Note: the PDK is modified. The flow below ran on IHP SG13G2 with a modified .lib file, in which the cells' delays, pin capacitances and power were randomly rescaled. The results are therefore not those of the original IHP SG13G2. The other PDK files (.lef, .gds, wire RC) are unchanged.

### src/rtl/serial_pkg.sv
// Shared definitions for the serial scheduler.
// Holds the scheduler FSM state encoding, the record size in bytes, and the
// nibble that marks a tagged record.
// No ports (package).

package serial_pkg;

  localparam int         REC_BYTES  = 6;
  localparam logic [3:0] TAG_NIBBLE = 4'hA;

  typedef enum logic [2:0] {
    S_IDLE,
    S_ARB,
    S_LOAD,
    S_FIRE,
    S_WAIT,
    S_DONE
  } state_t;

endpackage

### src/rtl/rr_arbiter.sv
// Combinational round-robin arbiter.
// Picks the first asserted request at or after ptr, wrapping modulo NREQ.
// Ports:
//   req       in   NREQ  request levels
//   ptr       in   4     highest-priority index for this pick
//   grant     out  NREQ  one-hot grant (all zero when no request)
//   grant_id  out  4     binary index of the granted requester (0 when none)

module rr_arbiter import serial_pkg::*; #(
  parameter int NREQ = 4
) (
  input  logic [NREQ-1:0] req,
  input  logic [3:0]      ptr,
  output logic [NREQ-1:0] grant,
  output logic [3:0]      grant_id
);

  logic found;

  // Walk the priority order starting at ptr; the first hit wins.
  // The inner loop keeps every bit select constant after unrolling.
  always_comb begin
    grant    = '0;
    grant_id = '0;
    found    = 1'b0;
    for (int i = 0; i < NREQ; i++) begin
      for (int j = 0; j < NREQ; j++) begin
        if (!found && req[j] && (j == (int'(ptr) + i) % NREQ)) begin
          found    = 1'b1;
          grant[j] = 1'b1;
          grant_id = 4'(j);
        end
      end
    end
  end

endmodule

### src/rtl/serial_sched.sv
// Round-robin scheduler sharing one serial transmitter between NREQ requesters.
// The winning requester's record is latched into a hold register, fed to the
// transmitter LSB byte first (one byte per ser_get cycle), then ser_send fires,
// the transmitter's shift time is waited out and the winner receives an ack pulse.
// Optional feature: define SERIAL_SCHED_TAG_EN to overwrite the top record byte
// with {4'hA, grant_id} so the receiver can identify the source.
// Ports:
//   clk        in   1              system clock
//   rst        in   1              synchronous reset, active-high
//   req        in   NREQ           request levels, held until ack
//   payload    in   NREQ*NBYTES*8  records; requester i at [48*i +: 48]
//   ack        out  NREQ           one-cycle completion pulse to the winner
//   grant_id   out  4              current/last granted requester
//   busy       out  1              high from ARB through DONE
//   ser_data   out  8              byte presented to the transmitter
//   ser_get    out  1              transmitter byte-load strobe
//   ser_send   out  1              transmitter start strobe

module serial_sched import serial_pkg::*; #(
  parameter int NREQ      = 4,
  parameter int NBYTES    = REC_BYTES,
  parameter int TX_CYCLES = 49
) (
  input  logic                   clk,
  input  logic                   rst,
  input  logic [NREQ-1:0]        req,
  input  logic [NREQ*NBYTES*8-1:0] payload,
  output logic [NREQ-1:0]        ack,
  output logic [3:0]             grant_id,
  output logic                   busy,
  output logic [7:0]             ser_data,
  output logic                   ser_get,
  output logic                   ser_send
);

  localparam int REC_BITS = NBYTES * 8;
  localparam int WW       = $clog2(TX_CYCLES);

  state_t              state_q, state_d;
  logic [3:0]          rr_ptr_q, rr_ptr_d;
  logic [3:0]          byte_cnt_q, byte_cnt_d;
  logic [WW-1:0]       wait_cnt_q, wait_cnt_d;
  logic [REC_BITS-1:0] hold_q, hold_d;
  logic [NREQ-1:0]     ack_q, ack_d;
  logic [3:0]          grant_id_q, grant_id_d;
  logic                busy_q, busy_d;
  logic [7:0]          ser_data_q, ser_data_d;
  logic                ser_get_q, ser_get_d;
  logic                ser_send_q, ser_send_d;

  logic [NREQ-1:0]     arb_grant;
  logic [3:0]          arb_id;
  logic [REC_BITS-1:0] arb_rec;

  rr_arbiter #(.NREQ(NREQ)) u_arb (
    .req      (req),
    .ptr      (rr_ptr_q),
    .grant    (arb_grant),
    .grant_id (arb_id)
  );

  // Record of the current arbitration winner, tagged when the feature is built in.
  always_comb begin
    arb_rec = '0;
    for (int j = 0; j < NREQ; j++) begin
      if (arb_grant[j]) arb_rec = payload[j*REC_BITS +: REC_BITS];
    end
`ifdef SERIAL_SCHED_TAG_EN
    arb_rec[REC_BITS-1 -: 8] = {TAG_NIBBLE, arb_id};
`endif
  end

  // Next-state and next-output logic. Outputs are registered, so each strobe
  // is set on the transition into the state where it must be visible.
  always_comb begin
    state_d    = state_q;
    rr_ptr_d   = rr_ptr_q;
    byte_cnt_d = byte_cnt_q;
    wait_cnt_d = wait_cnt_q;
    hold_d     = hold_q;
    ack_d      = '0;
    grant_id_d = grant_id_q;
    busy_d     = busy_q;
    ser_data_d = ser_data_q;
    ser_get_d  = 1'b0;
    ser_send_d = 1'b0;
    unique case (state_q)
      S_IDLE: begin
        if (|req) begin
          state_d = S_ARB;
          busy_d  = 1'b1;
        end
      end
      S_ARB: begin
        // A request withdrawn before arbitration leaves nothing to send.
        if (|arb_grant) begin
          state_d    = S_LOAD;
          hold_d     = arb_rec;
          grant_id_d = arb_id;
          byte_cnt_d = '0;
          ser_data_d = arb_rec[7:0];
          ser_get_d  = 1'b1;
        end else begin
          state_d = S_IDLE;
          busy_d  = 1'b0;
        end
      end
      S_LOAD: begin
        if (int'(byte_cnt_q) == NBYTES - 1) begin
          state_d    = S_FIRE;
          ser_send_d = 1'b1;
        end else begin
          byte_cnt_d = byte_cnt_q + 4'd1;
          ser_data_d = 8'(hold_q >> (8 * (int'(byte_cnt_q) + 1)));
          ser_get_d  = 1'b1;
        end
      end
      S_FIRE: begin
        state_d    = S_WAIT;
        wait_cnt_d = '0;
      end
      S_WAIT: begin
        if (int'(wait_cnt_q) == TX_CYCLES - 1) begin
          state_d = S_DONE;
          for (int j = 0; j < NREQ; j++) ack_d[j] = (grant_id_q == 4'(j));
        end else begin
          wait_cnt_d = wait_cnt_q + WW'(1);
        end
      end
      S_DONE: begin
        state_d  = S_IDLE;
        busy_d   = 1'b0;
        rr_ptr_d = (int'(grant_id_q) == NREQ - 1) ? 4'd0 : grant_id_q + 4'd1;
      end
      default: state_d = S_IDLE;
    endcase
  end

  // State and output registers with synchronous reset.
  always_ff @(posedge clk) begin
    if (rst) begin
      state_q    <= S_IDLE;
      rr_ptr_q   <= '0;
      byte_cnt_q <= '0;
      wait_cnt_q <= '0;
      hold_q     <= '0;
      ack_q      <= '0;
      grant_id_q <= '0;
      busy_q     <= 1'b0;
      ser_data_q <= '0;
      ser_get_q  <= 1'b0;
      ser_send_q <= 1'b0;
    end else begin
      state_q    <= state_d;
      rr_ptr_q   <= rr_ptr_d;
      byte_cnt_q <= byte_cnt_d;
      wait_cnt_q <= wait_cnt_d;
      hold_q     <= hold_d;
      ack_q      <= ack_d;
      grant_id_q <= grant_id_d;
      busy_q     <= busy_d;
      ser_data_q <= ser_data_d;
      ser_get_q  <= ser_get_d;
      ser_send_q <= ser_send_d;
    end
  end

  assign ack      = ack_q;
  assign grant_id = grant_id_q;
  assign busy     = busy_q;
  assign ser_data = ser_data_q;
  assign ser_get  = ser_get_q;
  assign ser_send = ser_send_q;

endmodule

### config.mk
export PLATFORM = ihp-sg13g2
export DESIGN_NAME = serial_sched
export DESIGN_NICKNAME = d
export VERILOG_FILES = /design/src/rtl/serial_pkg.sv /design/src/rtl/rr_arbiter.sv /design/src/rtl/serial_sched.sv
export SDC_FILE = /design/constraint.sdc
export NUM_CORES = 1
export LEC_CHECK = 0
export BUFFER_PORTS_ARGS = -buffer_cell sg13g2_buf_2
export CORE_MARGIN = 25
export CORE_UTILIZATION = 55
export DETAILED_ROUTE_END_ITERATION = 16
export GPL_TIMING_DRIVEN = 0
export LIB_FILES = /design/modified/sg13g2_stdcell_typ_1p20V_25C.lib
export PLACE_DENSITY = 0.85
export RECOVER_POWER = 100
export SLEW_MARGIN = 30
export SYNTH_ARGS = -nofsm -noshare
export SYNTH_HDL_FRONTEND = slang
export SYNTH_HIERARCHICAL = 1
export SYNTH_SLANG_ARGS = --single-unit
### constraint.sdc
create_clock -name clk -period 2.8 [get_ports clk]
set_input_delay 0.28 -clock clk [delete_from_list [all_inputs] [get_ports clk]]
set_output_delay 0.28 -clock clk [all_outputs]
set_load 0.05 [all_outputs]
### ihp-sg13g2_excerpts/config.mk
# From ihp-sg13g2/config.mk (excerpt)
# A value set with ?= is a default, which the design's own settings replace.
export DONT_USE_CELLS += \
sg13g2_lgcp_1 \
sg13g2_sighold \
sg13g2_slgcp_1 \
sg13g2_dfrbp_2
export MIN_ROUTING_LAYER    ?= Metal2
export MAX_ROUTING_LAYER    ?= Metal5
### ihp-sg13g2_excerpts/tech.lef
# From ihp-sg13g2/lef/sg13g2_tech.lef (excerpt)
LAYER Metal1
  TYPE ROUTING ;
  DIRECTION HORIZONTAL ;
  PITCH 0.42 ;
  WIDTH 0.16 ;
END Metal1
LAYER Metal2
  TYPE ROUTING ;
  DIRECTION VERTICAL ;
  PITCH 0.48 ;
  WIDTH 0.20 ;
END Metal2
LAYER Metal3
  TYPE ROUTING ;
  DIRECTION HORIZONTAL ;
  PITCH 0.42 ;
  WIDTH 0.20 ;
END Metal3
LAYER Metal4
  TYPE ROUTING ;
  DIRECTION VERTICAL ;
  PITCH 0.48 ;
  WIDTH 0.20 ;
END Metal4
LAYER Metal5
  TYPE ROUTING ;
  DIRECTION HORIZONTAL ;
  PITCH 0.42 ;
  WIDTH 0.20 ;
END Metal5
# From ihp-sg13g2/lef/sg13g2_stdcell.lef (excerpt)
SITE CoreSite
  CLASS CORE ;
  SIZE 0.48 BY 3.78 ;
END CoreSite
### ihp-sg13g2_excerpts/setRC.tcl
# From ihp-sg13g2/setRC.tcl (excerpt)
# Resistance in kohm and capacitance in pF, per um of wire. Final timing uses extracted values instead.
set_layer_rc -layer Metal2 -resistance 2.53519E-03 -capacitance 1.69121E-04
set_layer_rc -layer Metal3 -resistance 1.54329E-03 -capacitance 1.82832E-04
set_layer_rc -layer Metal4 -resistance 6.31424E-04 -capacitance 1.66454E-04
set_layer_rc -layer Metal5 -resistance 6.84051E-04 -capacitance 8.57431E-05
set_wire_rc -signal -resistance 2.07259E-03 -capacitance 1.73072E-04
set_wire_rc -clock -resistance 2.48603E-03 -capacitance 1.44812E-04
### ihp-sg13g2_excerpts/modified/cells.lib
/* modified .lib: these are not the original PDK's values */
/* Excerpt of the modified library that the flow read. It holds, for a selection of cell families,
   the type with the most total area after synthesis of the first run. It also covers part of the
   worst setup path after layout of the first run. Some of that path's arcs have their delay table,
   with only the index points near the path's slews and loads. The other tables are samples, cut to
   their first index points. Other cells, attributes and tables are omitted. */
/* /design/modified/sg13g2_stdcell_typ_1p20V_25C.lib (modified) */
library (sg13g2_stdcell_typ_1p20V_25C) {
  delay_model : table_lookup;
  capacitive_load_unit (1,pf);
  leakage_power_unit : "1pW";
  time_unit : "1ns";
  voltage_unit : "1V";
  input_threshold_pct_fall : 50;
  input_threshold_pct_rise : 50;
  nom_voltage : 1.2;
  output_threshold_pct_fall : 50;
  output_threshold_pct_rise : 50;
  slew_lower_threshold_pct_fall : 20;
  slew_lower_threshold_pct_rise : 20;
  slew_upper_threshold_pct_fall : 80;
  slew_upper_threshold_pct_rise : 80;
  power_lut_template (POWER_7x7ds1) {
    variable_1 : input_transition_time;
    variable_2 : total_output_net_capacitance;
  }
  lu_table_template (TIMING_DELAY_7x7ds1) {
    variable_1 : input_net_transition;
    variable_2 : total_output_net_capacitance;
  }
  power_lut_template (passive_POWER_7x1ds1) {
    variable_1 : input_transition_time;
  }
  cell (sg13g2_a21oi_1) {
    area : 9.072;
    pin (Y) {
      direction : "output";
      function : "!((A1*A2)+B1)";
      timing () {
        related_pin : "A1";
        timing_sense : negative_unate;
        timing_type : combinational;
        cell_fall (TIMING_DELAY_7x7ds1) {
          index_1 ("0.0186, 0.0966");
          index_2 ("0.001, 0.0234, 0.039");
          values ( \
            "0.0232974, 0.0792234, 0.116999", \
            "0.0404932, 0.104009, 0.142126" \
          );
        }
      }
    }
    pin (A1) {
      direction : "input";
      capacitance : 0.00229058;
    }
    pin (A2) {
      direction : "input";
      capacitance : 0.00231761;
    }
    pin (B1) {
      direction : "input";
      capacitance : 0.0021875;
    }
  }
  cell (sg13g2_a221oi_1) {
    area : 14.5152;
    cell_leakage_power : 86.8208;
    pin (Y) {
      direction : "output";
      function : "!((A1*A2)+(B1*B2)+C1)";
      internal_power () {
        related_pin : "C1";
        rise_power (POWER_7x7ds1) {
          index_1 ("0.0186, 0.0966");
          index_2 ("0.001, 0.0234, 0.039");
          values ( \
            "0.00352849, 0.00382433, 0.00382531", \
            "0.00339283, 0.00359806, 0.0036308" \
          );
        }
      }
    }
    pin (A1) {
      direction : "input";
      capacitance : 0.00225458;
    }
    pin (A2) {
      direction : "input";
      capacitance : 0.00228188;
    }
    pin (B1) {
      direction : "input";
      capacitance : 0.00222264;
    }
    pin (B2) {
      direction : "input";
      capacitance : 0.00229565;
    }
    pin (C1) {
      direction : "input";
      capacitance : 0.00217048;
    }
  }
  cell (sg13g2_and2_1) {
    area : 9.072;
    cell_leakage_power : 93.5748;
    pin (X) {
      direction : "output";
      function : "(A*B)";
      timing () {
        related_pin : "A";
        timing_sense : positive_unate;
        timing_type : combinational;
        cell_rise (TIMING_DELAY_7x7ds1) {
          index_1 ("0.0186, 0.0966");
          index_2 ("0.001, 0.0234, 0.039");
          values ( \
            "0.0444193, 0.0905049, 0.119786", \
            "0.0659864, 0.112724, 0.141954" \
          );
        }
      }
    }
    pin (A) {
      direction : "input";
      capacitance : 0.00259341;
    }
    pin (B) {
      direction : "input";
      capacitance : 0.00258684;
    }
  }
  cell (sg13g2_buf_1) {
    area : 7.2576;
    cell_leakage_power : 44.1268;
    pin (X) {
      direction : "output";
      function : "A";
    }
    pin (A) {
      direction : "input";
      capacitance : 0.00208232;
    }
  }
  cell (sg13g2_buf_4) {
    area : 14.5152;
    pin (X) {
      direction : "output";
      function : "A";
      timing () {
        related_pin : "A";
        timing_sense : positive_unate;
        timing_type : combinational;
        cell_fall (TIMING_DELAY_7x7ds1) {
          index_1 ("0.0186, 0.0966");
          index_2 ("0.001, 0.0936");
          values ( \
            "0.0530779, 0.107649", \
            "0.0848683, 0.140297" \
          );
        }
      }
    }
    pin (A) {
      direction : "input";
      capacitance : 0.00340598;
    }
  }
  cell (sg13g2_dfrbpq_1) {
    area : 48.9888;
    cell_leakage_power : 357.361;
    pin (Q) {
      direction : "output";
      function : "IQ";
      timing () {
        related_pin : "CLK";
        timing_sense : non_unate;
        timing_type : rising_edge;
        cell_rise (TIMING_DELAY_7x7ds1) {
          index_1 ("0.0186, 0.0966, 0.174");
          index_2 ("0.001, 0.0234, 0.039");
          values ( \
            "0.167254, 0.237065, 0.283413", \
            "0.207455, 0.277881, 0.324353", \
            "0.234921, 0.305218, 0.351678" \
          );
        }
      }
    }
    pin (CLK) {
      direction : "input";
      capacitance : 0.00240962;
      internal_power () {
        rise_power (passive_POWER_7x1ds1) {
          index_1 ("0.0186, 0.0966, 0.174");
          values ( \
            "0.0104945, 0.0101275, 0.0101526" \
          );
        }
      }
    }
    pin (D) {
      direction : "input";
      capacitance : 0.00123507;
    }
    pin (RESET_B) {
      direction : "input";
      capacitance : 0.00442539;
    }
    ff (IQ,IQN) {
      clear : "RESET_B'";
      clocked_on : "CLK";
      next_state : "D";
    }
  }
  cell (sg13g2_inv_1) {
    area : 5.4432;
    cell_leakage_power : 48.5125;
    pin (Y) {
      direction : "output";
      function : "!(A)";
      timing () {
        related_pin : "A";
        timing_sense : negative_unate;
        timing_type : combinational;
        cell_rise (TIMING_DELAY_7x7ds1) {
          index_1 ("0.0186, 0.0966");
          index_2 ("0.001, 0.0234, 0.039");
          values ( \
            "0.0230325, 0.0950845, 0.143513", \
            "0.0446134, 0.142664, 0.193023" \
          );
        }
      }
    }
    pin (A) {
      direction : "input";
      capacitance : 0.00243733;
    }
  }
  cell (sg13g2_mux2_1) {
    area : 18.144;
    cell_leakage_power : 128.096;
    pin (X) {
      direction : "output";
      function : "(!S*A0)+(S*A1)";
      timing () {
        related_pin : "A0";
        timing_sense : positive_unate;
        timing_type : combinational;
        cell_rise (TIMING_DELAY_7x7ds1) {
          index_1 ("0.0186, 0.0966");
          index_2 ("0.001, 0.0234");
          values ( \
            "0.0894269, 0.169364", \
            "0.129626, 0.209939" \
          );
        }
      }
    }
    pin (A0) {
      direction : "input";
      capacitance : 0.00239127;
    }
    pin (A1) {
      direction : "input";
      capacitance : 0.00248076;
    }
    pin (S) {
      direction : "input";
      capacitance : 0.00434327;
    }
  }
  cell (sg13g2_nand2_1) {
    area : 7.2576;
    cell_leakage_power : 60.9342;
    pin (Y) {
      direction : "output";
      function : "!(A*B)";
    }
    pin (A) {
      direction : "input";
      capacitance : 0.00210673;
    }
    pin (B) {
      direction : "input";
      capacitance : 0.00217403;
    }
  }
  cell (sg13g2_nand2b_2) {
    area : 14.5152;
    pin (Y) {
      direction : "output";
      function : "!(!A_N*B)";
      timing () {
        related_pin : "A_N";
        timing_sense : positive_unate;
        timing_type : combinational;
        cell_rise (TIMING_DELAY_7x7ds1) {
          index_1 ("0.174, 0.3294");
          index_2 ("0.001, 0.0468, 0.078");
          values ( \
            "0.11519, 0.175468, 0.212786", \
            "0.148427, 0.211035, 0.248218" \
          );
        }
      }
    }
    pin (A_N) {
      direction : "input";
      capacitance : 0.00160577;
    }
    pin (B) {
      direction : "input";
      capacitance : 0.00409943;
    }
  }
  cell (sg13g2_nor3_1) {
    area : 9.072;
    cell_leakage_power : 35.1811;
    pin (Y) {
      direction : "output";
      function : "!(A+B+C)";
    }
    pin (A) {
      direction : "input";
      capacitance : 0.00249911;
    }
    pin (B) {
      direction : "input";
      capacitance : 0.00250848;
    }
    pin (C) {
      direction : "input";
      capacitance : 0.00240597;
    }
  }
  cell (sg13g2_nor4_1) {
    area : 10.8864;
    pin (Y) {
      direction : "output";
      function : "!(A+B+C+D)";
      timing () {
        related_pin : "C";
        timing_sense : negative_unate;
        timing_type : combinational;
        cell_rise (TIMING_DELAY_7x7ds1) {
          index_1 ("0.0186, 0.0966, 0.174");
          index_2 ("0.001, 0.0234");
          values ( \
            "0.0878683, 0.328093", \
            "0.109409, 0.351348", \
            "0.124692, 0.373381" \
          );
        }
      }
    }
    pin (A) {
      direction : "input";
      capacitance : 0.002479;
    }
    pin (B) {
      direction : "input";
      capacitance : 0.00249249;
    }
    pin (C) {
      direction : "input";
      capacitance : 0.00246703;
    }
    pin (D) {
      direction : "input";
      capacitance : 0.00235105;
    }
  }
  cell (sg13g2_o21ai_1) {
    area : 9.072;
    cell_leakage_power : 82.316;
    pin (Y) {
      direction : "output";
      function : "!((A1+A2)*B1)";
      timing () {
        related_pin : "A1";
        timing_sense : negative_unate;
        timing_type : combinational;
        cell_fall (TIMING_DELAY_7x7ds1) {
          index_1 ("0.0966, 0.174");
          index_2 ("0.001, 0.0234");
          values ( \
            "0.0593019, 0.14301", \
            "0.0728077, 0.167101" \
          );
        }
      }
      internal_power () {
        related_pin : "B1";
        rise_power (POWER_7x7ds1) {
          index_1 ("0.0186, 0.0966");
          index_2 ("0.001, 0.0234");
          values ( \
            "0.00238207, 0.00310443", \
            "0.00216635, 0.00277245" \
          );
        }
      }
    }
    pin (A1) {
      direction : "input";
      capacitance : 0.00340527;
    }
    pin (A2) {
      direction : "input";
      capacitance : 0.00337401;
    }
    pin (B1) {
      direction : "input";
      capacitance : 0.00324173;
    }
  }
  cell (sg13g2_or2_1) {
    area : 9.072;
    cell_leakage_power : 72.3838;
    pin (X) {
      direction : "output";
      function : "(A+B)";
      timing () {
        related_pin : "A";
        timing_sense : positive_unate;
        timing_type : combinational;
        cell_rise (TIMING_DELAY_7x7ds1) {
          index_1 ("0.0186, 0.0966");
          index_2 ("0.001, 0.0234, 0.039");
          values ( \
            "0.0417114, 0.0905323, 0.122673", \
            "0.0692125, 0.118421, 0.1506" \
          );
        }
      }
    }
    pin (A) {
      direction : "input";
      capacitance : 0.00212313;
    }
    pin (B) {
      direction : "input";
      capacitance : 0.00197552;
    }
  }
  cell (sg13g2_tiehi) {
    area : 7.2576;
    cell_leakage_power : 29.033;
    pin (L_HI) {
      direction : "output";
      function : "1";
    }
  }
  cell (sg13g2_xnor2_1) {
    area : 14.5152;
    cell_leakage_power : 144.128;
    pin (Y) {
      direction : "output";
      function : "!(A^B)";
      timing () {
        related_pin : "A";
        timing_sense : non_unate;
        timing_type : combinational;
        cell_rise (TIMING_DELAY_7x7ds1) {
          index_1 ("0.0186, 0.0966, 0.174");
          index_2 ("0.001, 0.0234, 0.039");
          values ( \
            "0.0565719, 0.193872, 0.287401", \
            "0.0852153, 0.227326, 0.321234", \
            "0.103009, 0.256222, 0.350941" \
          );
        }
      }
    }
    pin (A) {
      direction : "input";
      capacitance : 0.00387904;
    }
    pin (B) {
      direction : "input";
      capacitance : 0.00351093;
    }
  }
}
# results with the modified .lib
### The excerpt's cells in the synthesized netlist of the first run

Instances and area:

| cell type | number | area (µm²) |
|---|---|---|
| dfrbpq_1 | 76 | 3723.1 |
| a221oi_1 | 50 | 725.8 |
| a21oi_1 | 73 | 662.3 |
| o21ai_1 | 73 | 662.3 |
| nor3_1 | 65 | 589.7 |
| nand2_1 | 54 | 391.9 |
| buf_1 | 43 | 312.1 |
| mux2_1 | 16 | 290.3 |
| inv_1 | 23 | 125.2 |
| buf_4 | 8 | 116.1 |
| and2_1 | 5 | 45.4 |
| nor4_1 | 4 | 43.5 |
| xnor2_1 | 3 | 43.5 |
| or2_1 | 2 | 18.1 |
| nand2b_2 | 1 | 14.5 |
| tiehi | 1 | 7.3 |
| types not in the excerpt (21) | 158 | 1605.4 |
| total | 655 | 9376.5 |

### Worst setup path after layout of the first run, arc by arc

Loads are pin plus wire capacitance. Wire resistance can move a delay away from a plain table lookup.

| start of the path | value |
|---|---|
| path type | reg-to-reg |
| launch clock arrival | 0.2680 ns |

Arcs:

| cell type | timing arc | edge in and out | wire delay to the input (ns) | input transition (ns) | output load (pF) | cell delay (ns) |
|---|---|---|---|---|---|---|
| dfrbpq_1 | CLK->Q | rise->rise | 0.0000 | 0.0258 | 0.0140 | 0.2114 |
| dlygate4sd3_1 | A->X | rise->rise | 0.0003 | 0.0700 | 0.0101 | 0.3428 |
| buf_1 | A->X | rise->rise | 0.0001 | 0.0510 | 0.0332 | 0.1330 |
| nor2b_1 | A->Y | rise->fall | 0.0003 | 0.1197 | 0.0047 | 0.0544 |
| o21ai_1 | A2->Y | fall->rise | 0.0000 | 0.0357 | 0.0044 | 0.0722 |
| a21oi_1 | A1->Y | rise->fall | 0.0001 | 0.0650 | 0.0052 | 0.0448 |
| buf_4 | A->X | fall->fall | 0.0000 | 0.0331 | 0.0383 | 0.0805 |
| nor4_1 | C->Y | fall->rise | 0.0002 | 0.0365 | 0.0165 | 0.2587 |
| nand2b_2 | A_N->Y | rise->rise | 0.0003 | 0.2894 | 0.0245 | 0.1714 |
| or2_1 | A->X | rise->rise | 0.0004 | 0.0612 | 0.0093 | 0.0749 |
| buf_2 | A->X | rise->rise | 0.0001 | 0.0352 | 0.0211 | 0.0806 |
| buf_8 | A->X | rise->rise | 0.0002 | 0.0451 | 0.0178 | 0.0640 |
| buf_1 | A->X | rise->rise | 0.0000 | 0.0198 | 0.0436 | 0.1458 |
| buf_1 | A->X | rise->rise | 0.0005 | 0.1553 | 0.0169 | 0.1242 |
| buf_1 | A->X | rise->rise | 0.0002 | 0.0669 | 0.0403 | 0.1557 |
| o21ai_1 | A1->Y | rise->fall | 0.0005 | 0.1439 | 0.0047 | 0.0824 |

| at the end point | value |
|---|---|
| arrival time | 2.3681 ns |
| data required time | 2.9401 ns |
| slack | 0.5720 ns |

# results with the modified .lib
==> reports/qor.yml, run 1 <==
status: "finished with violations"
violations: "fanout limit"
fillers: 763
die_h_um: 179
io_pins: 217
layout_commonest_cell: "buf_2"
final.min_clock_period_ns: 2.23
fin_nets: 1198
finalHoldViolCount: 0
start_util_pct: 57.2
syn_area_per_cell_um2: 14.3
path_cells: "dlygate4sd3_1, buf_1, nor2b_1, o21ai_1, a21oi_1, buf_4, nor4_1, nand2b_2, or2_1, buf_2, buf_8, buf_1, buf_1, buf_1, o21ai_1"
rows: 33
max_slew.worst_pin.slew_ns: 0.289
critPathKind: "reg2reg"
start_kind: "register"
setup.worst_path.end_class: "register"
drt_iter0_drc: 424
yosys_warnings: 4
die_w_um: 179
r2r_end: "hold_q[37]"
clk_latency_ns: 0.27
finalSetupTns_ns: 0
vdd_drop_max_v: 0.00390
power.density_nw_per_um2: 238
hold_end: "hold_q[13]"
routed_via_density: 6.14
r2r-start: "rr_ptr_q[1]"
place_ws_ns: 0.992
dr.pass1.iters: 5
slew_headroom_pct: 88.5
nWellTaps: 0
p_leak_nw: 153
cp.buffers_inverters: 8
grt_pass1_vias: 5995
grt_use_total_pct: 12.2
wl_um: 29200
hpwl_um: 25100
worstRegToRegCells: 15
antenna_found_initial: 0
cts_tree: "done"
critical_path_required_ns: 2.94
worst_path_max_delay_cell: "dlygate4sd3_1"
cts_setup_buffers: 0
dr_total_vias: 6162
fmax_mhz: 449
die_area_um2: 32100
gp_congestion: 0.604
clock_sinks: 74
synth_area_um2: 9180
crit_family: "buffers and inverters"
drv_cap: 0
fin_skew_ns: 0.00514
port_buffers: 215
drive_gt1_share_pct: 23.9
crit_top_cell: "buf_1"
critical_path.max_fanout: 8
core_area_um2: 16000
post-route-period-util_pct: 79.6
drc: 0
min_path_type: "in2reg"
clk_path_buf_depth: 2
areaGrowthSynthToFinish_pct: 34.4
grt-ovfl-total: 0
min_path_cells: 3
cts_hold_buf: 0
reg2reg_slack_ns: 0.57
worstHoldStart: "payload[157]"
drv_fanout: 1
cts.clk_slew.worst_paths_ns: 0.03
fin_ws_ns: 0.572
numCtsBuffers: 17
cts_resized: 0
grt_max_degree: 17
antennaDiodeCount: 0
ant_nets: 0
finalSetupViolCount: 0
layout_common_cells: "buf_2, buf_1, dfrbpq_1, tiehi, o21ai_1"
grt_first_pass_wirelength_um: 43000
critPathArrivalTime_ns: 2.37
netlist_instances: 642
critical_path.max_stage_delay_ns: 0.34
htree_levels: 4
rsz0062_at_grt: "no"
cts-root-buf: "buf_4"
slew_viol_final: 0
wire_per_inst_um: 29.1
## final cells by class
type / instances / area [µm²] / share of cell area (%)
multi-input combinational: 476 / 4720 / 38.3
tie: 76 / 552 / 4.47
inverter: 23 / 127 / 1.03
clock buffer: 17 / 392 / 3.18
clock inverter: 6 / 32.7 / 0.265
timing repair buffer: 265 / 2280 / 18.5
sequential: 74 / 3630 / 29.4
buffer: 67 / 611 / 4.96
## registers in the layout, summed over array words and instances, names as in the netlist, 2 cells and up
signal / cells
state_q: 3
byte_cnt_q: 4
wait_cnt_q: 6
ack: 4
hold_q: 40
grant_id: 4
ser_data: 8
rr_ptr_q: 2
## tightest hold or removal path, delay by kind of cell
| family | cells | cell delay, ns |
|---|---|---|
| buf+inv | 1 | 0.05 |
| compound gates | 2 | 0.09 |
## routing by layer
layer | routed length, µm | part of all wire [%] | vias to the layer above | GRT usage [%]
Metal1 | - | - | 3014 | -
Metal2 | 15000 | 51 | 2810 | 32.0
Metal3 | 11800 | 40 | 334 | 17.3
Metal4 | 2400 | 8.2 | 4 | 1.33
Metal5 | 11 | 0.038 | - | 0
## how the worst max path moves through the flow
stage	end	slack [ns]	startpoint	cells after the start
floorplan	hold_q[32]	1.66	req[2]	11
global placement	hold_q[38]	1.39	req[3]	12
detailed placement	hold_q[37]	0.99	rr_ptr_q[1]	15
CTS	hold_q[39]	0.97	rr_ptr_q[1]	15
global route	hold_q[39]	0.42	rr_ptr_q[1]	15
finish	hold_q[37]	0.57	rr_ptr_q[1]	15
## report_power, final
group	internal, W	switching (W)
Combinational	0.000292	0.000286
Sequential	0.00146	0.0000251
Clock	0.000612	0.000264
## metrics by stage
| stage | util, % | hold slack, ns | cells | total power [W] | instance area, µm² |
|---|---|---|---|---|---|
| after floorplan | - | 0.256 | 716 | 0.00182 | 9720 |
| after global routing | 76.9 | 0.149 | 1004 | 0.00304 | 12300 |
| after CTS | 77.6 | 0.158 | 1004 | 0.00296 | 12500 |
| after global placement | 72.7 | 0.267 | 931 | 0.00203 | 11700 |
| after detailed placement | 75.0 | 0.271 | 981 | 0.00208 | 12000 |
| final | 76.9 | 0.172 | 1004 | 0.00294 | 12300 |
Power figures use the tool's default switching activity.
==> run 2: changes to the inputs <==
CORE_UTILIZATION = 47   (was 55)
PLACE_DENSITY = 0.77   (was 0.85)
clock period = 1.9 ns   (was 2.8 ns; I/O delays follow)
# results with the modified .lib
==> run 2 against run 1 <==
The flow still finishes with violations (fanout limit). Sequential cell count unchanged. Non-clock buffer count increased by 3. Die area increased by 12%. Worst setup slack got worse by 0.42 ns. Core utilization is 9.5 points lower. Hold slack worse by 0.049 ns. Fmax up 27%.
==> reports/qor.yml, run 2 (synthesis gave the netlist of run 1 again) <==
status: "finished with violations"
violations: "fanout limit"
antenna_found_initial: 0
slew_viol_final: 0
ant_nets: 0
critical_path.max_fanout: 8
worst_path_max_delay_cell: "dfrbpq_1"
drt_iter0_drc: 385
critical_path.max_stage_delay_ns: 0.22
largest_register: "hold_q"
power.total_w: 0.00530
cp.buffers_inverters: 8
die_area_um2: 36000
drv_fanout: 1
grt_pass1_vias: 5932
cts-root-buf: "buf_8"
cts.clk_slew.worst_paths_ns: 0.02
grt-ovfl-total: 0
cts_hold_buf: 0
rsz0062_at_grt: "no"
critPathKind: "reg2reg"
place_ws_ns: 0.0989
htree_levels: 4
min_path_type: "in2reg"
die_h_um: 190
numCtsBuffers: 17
die_w_um: 190
cts_tree: "done"
clk_latency_ns: 0.24
fin_skew_ns: 0.0106
fin_ws_ns: 0.147
vdd_drop_max_v: 0.00840
antennaDiodeCount: 0
drive_gt1_share_pct: 24.9
routed_via_density: 5.81
final.min_clock_period_ns: 1.75
path_cells: "buf_8, buf_1, nor2b_1, o21ai_1, a21oi_1, buf_4, nor4_2, nand2b_2, or2_1, buf_2, buf_8, buf_2, buf_8, buf_1, o21ai_1"
crit_top_cell: "buf_8"
p_leak_nw: 229
power.density_nw_per_um2: 415
finalSetupViolCount: 0
clock_sinks: 74
port_buffers: 215
grt_max_degree: 17
areaGrowthSynthToFinish_pct: 39.1
finalHoldViolCount: 0
clk_path_buf_depth: 2
core_area_um2: 18900
slew_headroom_pct: 88.9
layout_commonest_cell: "buf_2"
finalSetupTns_ns: 0
dr_total_vias: 5846
crit_family: "buffers and inverters"
layout.cells.non_filler: 1007
fin_nets: 1201
dp_cells: 981
io_pins: 217
critPathArrivalTime_ns: 1.86
nWellTaps: 0
largest_register_ff_count: 40
grt_first_pass_wirelength_um: 41700
wire_per_inst_um: 28.0
setup.worst_path.end_class: "register"
dr.pass1.iters: 4
hpwl_um: 23900
post-route-period-util_pct: 92.3
layout_common_cells: "buf_2, buf_1, dfrbpq_1, tiehi, o21ai_1"
gp_congestion: 0.590
wl_um: 28200
drc: 0
start_util_pct: 48.5
rows: 36
fmax_mhz: 571
grt_use_total_pct: 10.3
drv_cap: 0
max_slew.worst_pin.slew_ns: 0.277
start_kind: "register"
critical_path_required_ns: 2.00
## run 2: cell types whose count changed in the layout (fill, tap and decap cells not counted), moves of 3 or more
cell / delta
buf_8: -13
buf_16: +16
buf_2: +3
nand2_2: +4
nand2_1: -4
## run 2: path summary, 6_finish.rpt
check	startpoint	to	slack (ns)	cells after the start
setup / recovery	rr_ptr_q[1]	hold_q[38]	0.15	15
hold / removal	payload[167]	hold_q[23]	0.12	3
setup reg to reg	rr_ptr_q[1]	hold_q[38]	0.15	15
hold reg to reg	hold_q[36]	hold_q[36]	0.28	2
## run 2: worst reg2reg max path, stage by stage, from the launching register on
cell	delay, ns
dfrbpq_1	0.22
buf_8	0.08
buf_1	0.13
nor2b_1	0.05
o21ai_1	0.07
a21oi_1	0.05
buf_4	0.09
nor4_2	0.18
nand2b_2	0.14
or2_1	0.07
buf_2	0.08
buf_8	0.06
buf_2	0.11
buf_8	0.08
buf_1	0.14
o21ai_1	0.08
## run 2: layer usage
layer	GRT usage (%)	part of all wire, %	vias up	wire length, µm
Metal1	-	-	3018	-
Metal5	0	0	-	0
Metal2	25.7	51	2651	14500
Metal3	15.8	43	177	12100
Metal4	0.849	5.7	0	1610
## run 2: per-stage QoR
| stage | area [µm²] | hold slack, ns | util (%) |
|---|---|---|---|
| floorplan | 9720 | 0.256 | - |
| global placement | 11700 | 0.265 | 61.6 |
| detailed placement | 12000 | 0.269 | 63.5 |
| CTS | 12800 | 0.113 | 67.7 |
| global route | 12800 | 0.100 | 67.4 |
| finish | 12800 | 0.123 | 67.4 |
## run 2: area by class of cell
class / instances / area (µm²)
flip-flops and latches: 74 / 3630
clock buffers: 17 / 749
multi-input cells: 476 / 4740
tie cells: 76 / 552
clock inverters: 6 / 32.7
inverters: 23 / 127
fillers: 1028 / 6170
repair buffers: 268 / 2300
plain buffers: 67 / 637
## run 2: timing repair
item,in CTS,in global routing
setup buffers,0,3
endpoints found under the setup margin,0,8
gates resized for setup,0,2
## run 2: power breakdown
group	total [W]	switching, W	internal [W]
logic	0.000853	0.000412	0.000441
registers	0.00219	0.0000354	0.00215
clock network	0.00226	0.000481	0.00178
==> run 3: changes to the inputs <==
clock period = 1.4 ns   (was 1.9 ns; I/O delays follow)
# results with the modified .lib
==> run 3 against run 2 <==
The run still ends with fanout limit unresolved. Core utilization increased by 3.9 points. Clock power rose by 36%. Cell area up 5.8%. Clock skew is essentially flat. Critical path depth unchanged. Critical endpoint is now hold_q[40]. Register-to-register slack worse by 0.11 ns. Cell count is 1.4% higher. Worst setup slack got worse by 0.11 ns. Combinational power increased by 64%.
==> reports/qor.yml, run 3 (synthesis gave the netlist of run 1 again) <==
slew_viol_final: 0
critical_path.max_fanout: 8
worst_hold_slack_ns: 0.0675
cts-root-buf: "buf_8"
critPathArrivalTime_ns: 1.46
drc: 0
areaGrowthSynthToFinish_pct: 47.1
critical_path_required_ns: 1.49
crit_family: "buffers and inverters"
cts_tree: "done"
crit_top_cell: "buf_16"
r2r-start: "rr_ptr_q[1]"
power.total_w: 0.00744
numCtsBuffers: 17
rows: 36
worst_path_max_delay_cell: "dfrbpq_2"
finalSetupViolCount: 0
layout_commonest_cell: "buf_2"
fin_skew_ns: 0.0101
path_depth: 15
p_leak_nw: 220
ant_nets: 0
nWellTaps: 0
grt-ovfl-total: 0
io_pins: 217
rsz0062_at_grt: "yes"
dr.pass1.iters: 5
cts_hold_buf: 0
port_buffers: 215
vdd_drop_max_v: 0.00622
hpwl_um: 23900
die_h_um: 190
worstRegToRegCells: 15
die_w_um: 190
clk_path_buf_depth: 2
drt_iter0_drc: 388
max_slew.worst_pin.slew_ns: 0.281
antennaDiodeCount: 0
power.density_nw_per_um2: 551
cp.buffers_inverters: 7
antenna_found_initial: 0
min_path_cells: 3
clk_latency_ns: 0.24
layout_common_cells: "buf_2, buf_1, tiehi"
clock_sinks: 74
wire_per_inst_um: 29.1
endpoint: "hold_q[40]"
finalHoldViolCount: 0
grt_first_pass_wirelength_um: 42000
violations: "fanout limit"
grt_use_total_pct: 10.4
path_cells: "buf_8, buf_16, nor2b_2, o21ai_1, a21oi_2, buf_8, nor4_2, nor4_2, nor2_2, buf_8, buf_16, buf_16, buf_16, nand2_2, o21ai_1"
critical_path.max_stage_delay_ns: 0.20
die_area_um2: 36000
routed_via_density: 5.87
cts.clk_slew.worst_paths_ns: 0.02
post-route-period-util_pct: 97.3
r2r_end: "hold_q[40]"
wl_um: 29700
dr_total_vias: 5991
status: "finished with violations"
start_util_pct: 48.5
drive_gt1_share_pct: 30.4
final.min_clock_period_ns: 1.36
reg2reg_slack_ns: 0.04
setup.worst_path.end_class: "register"
largest_register_ff_count: 40
place_area_um2: 12000
fmax_mhz: 734
fin_area_um2: 13500
fin_nets: 1215
fillers: 908
grt_pass1_vias: 5949
min_path_type: "in2reg"
startpoint: "rr_ptr_q[1]"
grt_max_degree: 17
gp_congestion: 0.590
start_kind: "register"
critPathKind: "reg2reg"
htree_levels: 4
slew_headroom_pct: 88.8
drv_cap: 0
largest_register: "hold_q"
drv_fanout: 1
core_area_um2: 18900
run 3: stage by stage:
stage          std cells  worst slack, ns  utilization (%)  TNS [ns]
3_5_place_dp         981           -0.401             63.5    -10.36
3_3_place_gp         931           0.0492             61.6         0
5_1_grt             1021          -0.0201             71.3   -0.0915
4_1_cts             1008          0.00264             68.7         0
2_1_floorplan        716            0.278                -         0
6_report            1021           0.0372             71.3         0
run 3: metal layers:
metal / track usage (%) / up-vias / routed length [µm]
Metal5: 0 / - / 0
Metal4: 0.505 / 0 / 1830
Metal3: 15.9 / 196 / 12400
Metal2: 26.3 / 2751 / 15500
Metal1: - / 3044 / -
run 3: worst min path at each step:
stage / start / to / slack [ns]
floorplan: payload[190] / hold_q[46] / 0.23
global placement: hold_q[36] / hold_q[36] / 0.26
detailed placement: hold_q[36] / hold_q[36] / 0.27
CTS: payload[163] / hold_q[19] / 0.06
global route: payload[164] / hold_q[20] / 0.05
finish: payload[163] / hold_q[19] / 0.07
run 3: final cells by class:
cell class                 count  area, µm²  area share (%)
buffer                        65        744            5.51
clock buffer                  17        749            5.55
clock inverter                 6       32.7           0.242
inverter                      23        127           0.940
multi-input combinational    476       4830            35.8
sequential                    74       3630            26.9
tie                           76        552            4.08
timing repair buffer         284       2840            21.1
run 3: where the power goes:
group	internal (W)	switching, W
registers	0.00292	0.0000510
logic	0.000794	0.000605
clock network	0.00241	0.000662
run 3: what timing repair did:
action | 4_1_cts | 5_1_grt
gates resized for setup | 42 | 55
setup buffers | 5 | 14
cloned | 0 | 0
pin swaps | 6 | 10
endpoints found under the setup margin | 48 | 46
run 3: worst register-to-register path, stage by stage (launching register included):
cell and delay, ns:
dfrbpq_2 0.20, buf_8 0.07, buf_16 0.06, nor2b_2 0.02
o21ai_1 0.09, a21oi_2 0.05, buf_8 0.06, nor4_2 0.17
nor4_2 0.07, nor2_2 0.10, buf_8 0.09, buf_16 0.05
buf_16 0.05, buf_16 0.06, nand2_2 0.04, o21ai_1 0.03
